===== src/rtl/rc5_key_expansion.sv =====
// RC5-32/12/16 key scheduler: expands a 128-bit user key into the 26-word
// subkey table S[0..25] and serves it through a registered read port.
//
// Ports:
//   i_clk          rising-edge clock
//   i_rst_n        asynchronous active-low reset
//   i_start        one-cycle expansion request; i_key sampled on the same edge
//   i_key          user key, L[j] = i_key[32j+31:32j]
//   o_busy         high while INIT/MIX are running
//   o_done         one-cycle pulse when the table becomes valid
//   o_table_valid  table holds a completed expansion
//   i_sk_addr      subkey read index (0..25; larger reads return 0)
//   o_sk_data      S[i_sk_addr], one cycle after i_sk_addr
module rc5_key_expansion (
    input  logic         i_clk,
    input  logic         i_rst_n,
    input  logic         i_start,
    input  logic [127:0] i_key,
    output logic         o_busy,
    output logic         o_done,
    output logic         o_table_valid,
    input  logic [4:0]   i_sk_addr,
    output logic [31:0]  o_sk_data
);

    localparam int unsigned W         = 32;
    localparam int unsigned T         = 26;
    localparam int unsigned C         = 4;
    localparam int unsigned IW        = 5;
    localparam int unsigned KW        = 7;
    localparam int unsigned MIX_STEPS = 78;

    localparam logic [W-1:0] P32 = 32'hB7E15163;
    localparam logic [W-1:0] Q32 = 32'h9E3779B9;

    typedef enum logic [1:0] {
        S_IDLE,
        S_INIT,
        S_MIX,
        S_DONE
    } state_t;

    state_t          r_state;
    logic [W-1:0]    r_s [0:T-1];
    logic [W-1:0]    r_l [0:C-1];
    logic [W-1:0]    r_a;
    logic [W-1:0]    r_b;
    logic [W-1:0]    r_init_val;
    logic [IW-1:0]   r_i;
    logic [1:0]      r_j;
    logic [KW-1:0]   r_k;

    logic [W-1:0]    w_s_cur;
    logic [W-1:0]    w_l_cur;
    logic [W-1:0]    w_a_new;
    logic [W-1:0]    w_ab;
    logic [W-1:0]    w_b_new;
    logic [IW-1:0]   w_i_next;
    logic            w_s_we;
    logic [W-1:0]    w_s_wdata;

    // Rotate via a doubled word so a zero amount returns the operand unchanged.
    function automatic logic [W-1:0] rotl32(input logic [W-1:0] x, input logic [IW-1:0] s);
        logic [2*W-1:0] w_dbl;
        w_dbl = {x, x} << s;
        return w_dbl[2*W-1:W];
    endfunction

    // One mixing step and the table write port.
    always_comb begin
        w_s_cur   = r_s[r_i];
        w_l_cur   = r_l[r_j];
        w_a_new   = rotl32(w_s_cur + r_a + r_b, IW'(3));
        w_ab      = w_a_new + r_b;
        w_b_new   = rotl32(w_l_cur + w_ab, w_ab[IW-1:0]);
        w_i_next  = (r_i == IW'(T - 1)) ? '0 : r_i + IW'(1);
        w_s_we    = (r_state == S_INIT) || (r_state == S_MIX);
        w_s_wdata = (r_state == S_INIT) ? r_init_val : w_a_new;
    end

    // Subkey table storage; contents are don't-care after reset.
    always_ff @(posedge i_clk) begin
        if (w_s_we) begin
            r_s[r_i] <= w_s_wdata;
        end
    end

    // Control FSM with registered status outputs.
    always_ff @(posedge i_clk or negedge i_rst_n) begin
        if (!i_rst_n) begin
            r_state       <= S_IDLE;
            r_a           <= '0;
            r_b           <= '0;
            r_init_val    <= '0;
            r_i           <= '0;
            r_j           <= '0;
            r_k           <= '0;
            o_busy        <= 1'b0;
            o_done        <= 1'b0;
            o_table_valid <= 1'b0;
            for (int n = 0; n < int'(C); n++) begin
                r_l[n] <= '0;
            end
        end else begin
            o_done <= 1'b0;
            case (r_state)
                S_IDLE: begin
                    if (i_start) begin
                        for (int n = 0; n < int'(C); n++) begin
                            r_l[n] <= i_key[W*n +: W];
                        end
                        r_i           <= '0;
                        r_a           <= '0;
                        r_b           <= '0;
                        r_init_val    <= P32;
                        o_table_valid <= 1'b0;
                        o_busy        <= 1'b1;
                        r_state       <= S_INIT;
                    end
                end
                S_INIT: begin
                    r_init_val <= r_init_val + Q32;
                    r_i        <= w_i_next;
                    if (r_i == IW'(T - 1)) begin
                        r_j     <= '0;
                        r_k     <= '0;
                        r_state <= S_MIX;
                    end
                end
                S_MIX: begin
                    r_l[r_j] <= w_b_new;
                    r_a      <= w_a_new;
                    r_b      <= w_b_new;
                    r_i      <= w_i_next;
                    r_j      <= r_j + 2'd1;
                    r_k      <= r_k + KW'(1);
                    if (r_k == KW'(MIX_STEPS - 1)) begin
                        o_busy        <= 1'b0;
                        o_done        <= 1'b1;
                        o_table_valid <= 1'b1;
                        r_state       <= S_DONE;
                    end
                end
                S_DONE: begin
                    r_state <= S_IDLE;
                end
                default: begin
                    r_state <= S_IDLE;
                end
            endcase
        end
    end

    // Registered read port; out-of-range indices read as zero.
    always_ff @(posedge i_clk or negedge i_rst_n) begin
        if (!i_rst_n) begin
            o_sk_data <= '0;
        end else if (i_sk_addr < IW'(T)) begin
            o_sk_data <= r_s[i_sk_addr];
        end else begin
            o_sk_data <= '0;
        end
    end

endmodule


===== config.mk =====
export PLATFORM = asap7
export DESIGN_NAME = rc5_key_expansion
export DESIGN_NICKNAME = d
export VERILOG_FILES = /design/src/rtl/rc5_key_expansion.sv
export SDC_FILE = /design/constraint.sdc
export NUM_CORES = 2
export LEC_CHECK = 0
export BUFFER_PORTS_ARGS = -buffer_cell BUFx3_ASAP7_75t_R
export CAP_MARGIN = 5
export CORE_MARGIN = 2
export CORE_UTILIZATION = 35
export CORNER = BC
export CTS_CLUSTER_SIZE = 14
export DETAILED_ROUTE_END_ITERATION = 16
export PLACE_DENSITY_LB_ADDON = 0.2
export SETUP_SLACK_MARGIN = 2.0
export SLEW_MARGIN = 5
export SYNTH_ARGS = -nofsm -noshare
export SYNTH_HDL_FRONTEND = slang
export SYNTH_SLANG_ARGS = --single-unit

===== constraint.sdc =====
# times in ps, capacitances in fF
create_clock -name i_clk -period 1670 [get_ports i_clk]
set_input_delay 334 -clock i_clk [delete_from_list [all_inputs] [get_ports i_clk]]
set_output_delay 334 -clock i_clk [all_outputs]
set_load 1 [all_outputs]

==> results_dict.tcl <==
set metrics [dict create \
    finalNetCount 9445 \
    worstSetupPathDepth 34 \
    die_x_um 60.9 \
    arr_time_crit_path_ps 1432 \
    crit_path_top_delay_cell "FAx1_ASAP7_75t_R" \
    final_common_cell "AO21x1_ASAP7_75t_R" \
    placedInstanceArea_um2 1140 \
    grt_first_pass_wirelength_um 55000 \
    globalRouteOverflowTotal 0 \
    synthCells 9374 \
    route.antenna.remaining_nets 0 \
    critical_path_buf_inv_count 3 \
    layout_min_cycle_time_ps 1356 \
    crit_path_max_fanout 45 \
    drt_total_wl_um 40600 \
    number_of_global_route_vias_before_repair 78283 \
    placement.setup.worst_slack_ps 371 \
    final.period_utilization_pct 81.2 \
    io-pin-count 171 \
    port_buffers 170 \
    cpLargestDelayFamily "simple AND/OR/NAND/NOR gates" \
    mappedNetlistArea_um2 1130 \
    fill_cells 15273 \
    cts.clk_slew.worst_paths_ps 11 \
    critical_path.most_common_cell "AND3x1_ASAP7_75t_R" \
    critPathMaxStageDelay_ps 135 \
    fp.dieH_um 60.9 \
    result_of_the_run "complete, but fails checks" \
    unrepaired_setup_endpoints_after_global_routing "no" \
    number_of_register_bits_inferred_by_synthesis 1107 \
    clock-sinks 1107 \
    synth_async_sr_flop_share_pct 24.8 \
    drcViolationCount 0 \
    firstDrtPassIters 5 \
    core_area_um2 3220 \
    avgSynthCellArea_um2 0.121 \
    detailroute.via_count 94445 \
    required_time_at_the_worst_slack_endpoint_ps 1746 \
    post_cts_hold_buffer_count 0 \
    initial_utilization_pct 35.2 \
    tns_ps 0 \
    yosysSeqAreaShare_pct 30.6 \
    cts.repair.resized 0 \
    ys.flop_type "DFFHQNx1_ASAP7_75t_R" \
    mostFrequentLayoutCells "AO21x1_ASAP7_75t_R, INVx1_ASAP7_75t_R, DFFHQNx1_ASAP7_75t_R" \
    violations_in_the_final_reports "max-slew violations" \
    fin_hold_ws_ps 39.3 \
    maxClockFrequency_mhz 737 \
    setup.worst_path.class "register to register" \
    num_rows 210 \
    hold_viol 0 \
    dp_hpwl_um 26700 \
    worst_hold_path.num_cells 1 \
    hold_removal_path_class "register to register" \
    cts_buffers 93 \
    cts.htree.levels 3 \
    max_cap_viol_count 0 \
    area_occupied_by_multi_input_gates_um2 693 \
    kind_of_capture_point_of_the_worst_setup_path "register" \
    finClkSkew_ps 19.0 \
    master_cell_of_the_clock_root_buffer "BUFx16f_ASAP7_75t_R" \
    maxSlewViolCount 19 \
    final.setup.worst_slack_ps 314 \
    drt_first_iter_violations 2602 \
    grtUsageTotal_pct 12.4 \
    tritoncts "built" \
    stdcell_area_um2 1180 \
    cts.repair_timing.setup_buffer_count 0 \
    gpl.final_weighted_congestion 0.639 \
    avgRoutedWirePerCell_um 4.08 \
    max_slew_margin_pct -2.54 \
    grt_max_degree 123 \
    route.detailed.vias_per_inst 9.51 \
    insertion_delay_ps 105 \
    setup_viol 0 \
    clock_tree.buffer_depth 4 \
    synth_warnings 1 \
    worst_slew_pin_slew_ps 328 \
    final-seq-area_um2 347 \
    insertedDiodeCount 0 \
    worst_r2r_path_depth 34 \
    startpoint_type "register" \
    synthToLayoutAreaGrowth_pct 4.21 \
    floorplan.die_area_um2 3710 \
    final_layout_size_suffix_gt1_share_pct 33.7 \
    synth_cell_types 55 \
]
flip-flops by register name (all words and copies together) (netlist names), 5 cells and up:
register	count
r_b	32
r_l	128
r_i	5
o_sk_data	32
r_init_val	32
r_a	32
r_k	7
r_s	832
worst paths after layout:
path                       slack [ps]  startpoint            end
min in group asynchronous         239     i_rst_n        r_l[51]
setup reg to reg                  314      r_i[1]        r_l[69]
setup / recovery                  314      r_i[1]        r_l[69]
hold reg to reg                    39      r_a[4]         r_a[4]
hold / removal                     39      r_a[4]         r_a[4]
max in group asynchronous        1110     i_rst_n  o_sk_data[16]
synthesized netlist by cell type (25+ instances only):
cell / n / share of area, %
AND2x2_ASAP7_75t_R: 829 / 6.4
AND3x1_ASAP7_75t_R: 339 / 2.6
AND4x1_ASAP7_75t_R: 69 / 0.62
AO211x2_ASAP7_75t_R: 52 / 1.1
AO21x1_ASAP7_75t_R: 1308 / 10
AO221x1_ASAP7_75t_R: 151 / 1.9
AO31x2_ASAP7_75t_R: 33 / 0.68
AO32x1_ASAP7_75t_R: 64 / 0.66
AOI211x1_ASAP7_75t_R: 36 / 0.56
AOI21x1_ASAP7_75t_R: 96 / 0.99
AOI221x1_ASAP7_75t_R: 25 / 0.45
BUFx2_ASAP7_75t_R: 743 / 4.8
DFFASRHQNx1_ASAP7_75t_R: 275 / 9.2
DFFHQNx1_ASAP7_75t_R: 832 / 21
FAx1_ASAP7_75t_R: 35 / 0.63
INVx1_ASAP7_75t_R: 848 / 3.3
MAJx2_ASAP7_75t_R: 48 / 0.56
NAND2x1_ASAP7_75t_R: 773 / 6.0
NOR2x1_ASAP7_75t_R: 445 / 3.4
NOR3x1_ASAP7_75t_R: 25 / 0.35
OA211x2_ASAP7_75t_R: 764 / 7.9
OA21x2_ASAP7_75t_R: 459 / 4.1
OA22x2_ASAP7_75t_R: 102 / 1.3
OA31x2_ASAP7_75t_R: 38 / 0.73
OA33x2_ASAP7_75t_R: 40 / 0.51
OAI21x1_ASAP7_75t_R: 82 / 0.84
OAI22x1_ASAP7_75t_R: 47 / 0.60
OR2x2_ASAP7_75t_R: 126 / 0.97
OR3x1_ASAP7_75t_R: 213 / 1.6
OR4x1_ASAP7_75t_R: 150 / 1.4
XNOR2x2_ASAP7_75t_R: 119 / 1.7
XOR2x2_ASAP7_75t_R: 45 / 0.64
routing by layer:
layer  part of all wire, %  global-route usage, %  up-vias  wire length (um)
M1                       -                      -    32313                 -
M2                      38                   29.6    53802             15300
M3                      46                   24.5     7682             18800
M4                      13                   4.58      636              5430
M5                     2.5                   1.93       12              1030
M6                   0.020                      0        0                 8
M7                       0                      0        -                 0
layout make-up:
cell class	instances	share of cell area (%)
multi-input combinational	6650	58.7
tap	632	1.56
sequential	1107	29.4
clock buffer	121	3.66
inverter	850	3.16
timing repair buffer	297	2.53
clock inverter	1	0.0296
tie	275	1.02
per-stage QoR:
stage / cells / utilization [%]
after global placement: 9796 / 35.2
final: 9933 / 36.7
after CTS: 9931 / 36.6
after floorplan: 9648 / -
after global routing: 9933 / 36.7
after detailed placement: 9809 / 35.3
cell families (layout without fill, tap and decap cells):
family | after synthesis | in the layout | synth area share, %
AO/OA/AOI/OAI | 3363 | 3363 | 33.4
XOR/XNOR | 171 | 171 | 2.43
adder cells (fa/ha/maj) | 83 | 83 | 1.19
buffers and inverters | 1616 | 1269 | 8.27
flip-flops | 1107 | 1107 | 30.6
other | 1 | 275 | 0.00386
AND/OR/NAND/NOR | 3033 | 3033 | 24.1
Power is left out: the tool's default activity adds up to more than one toggle a clock period on the data nets, which glitch-free logic cannot reach.
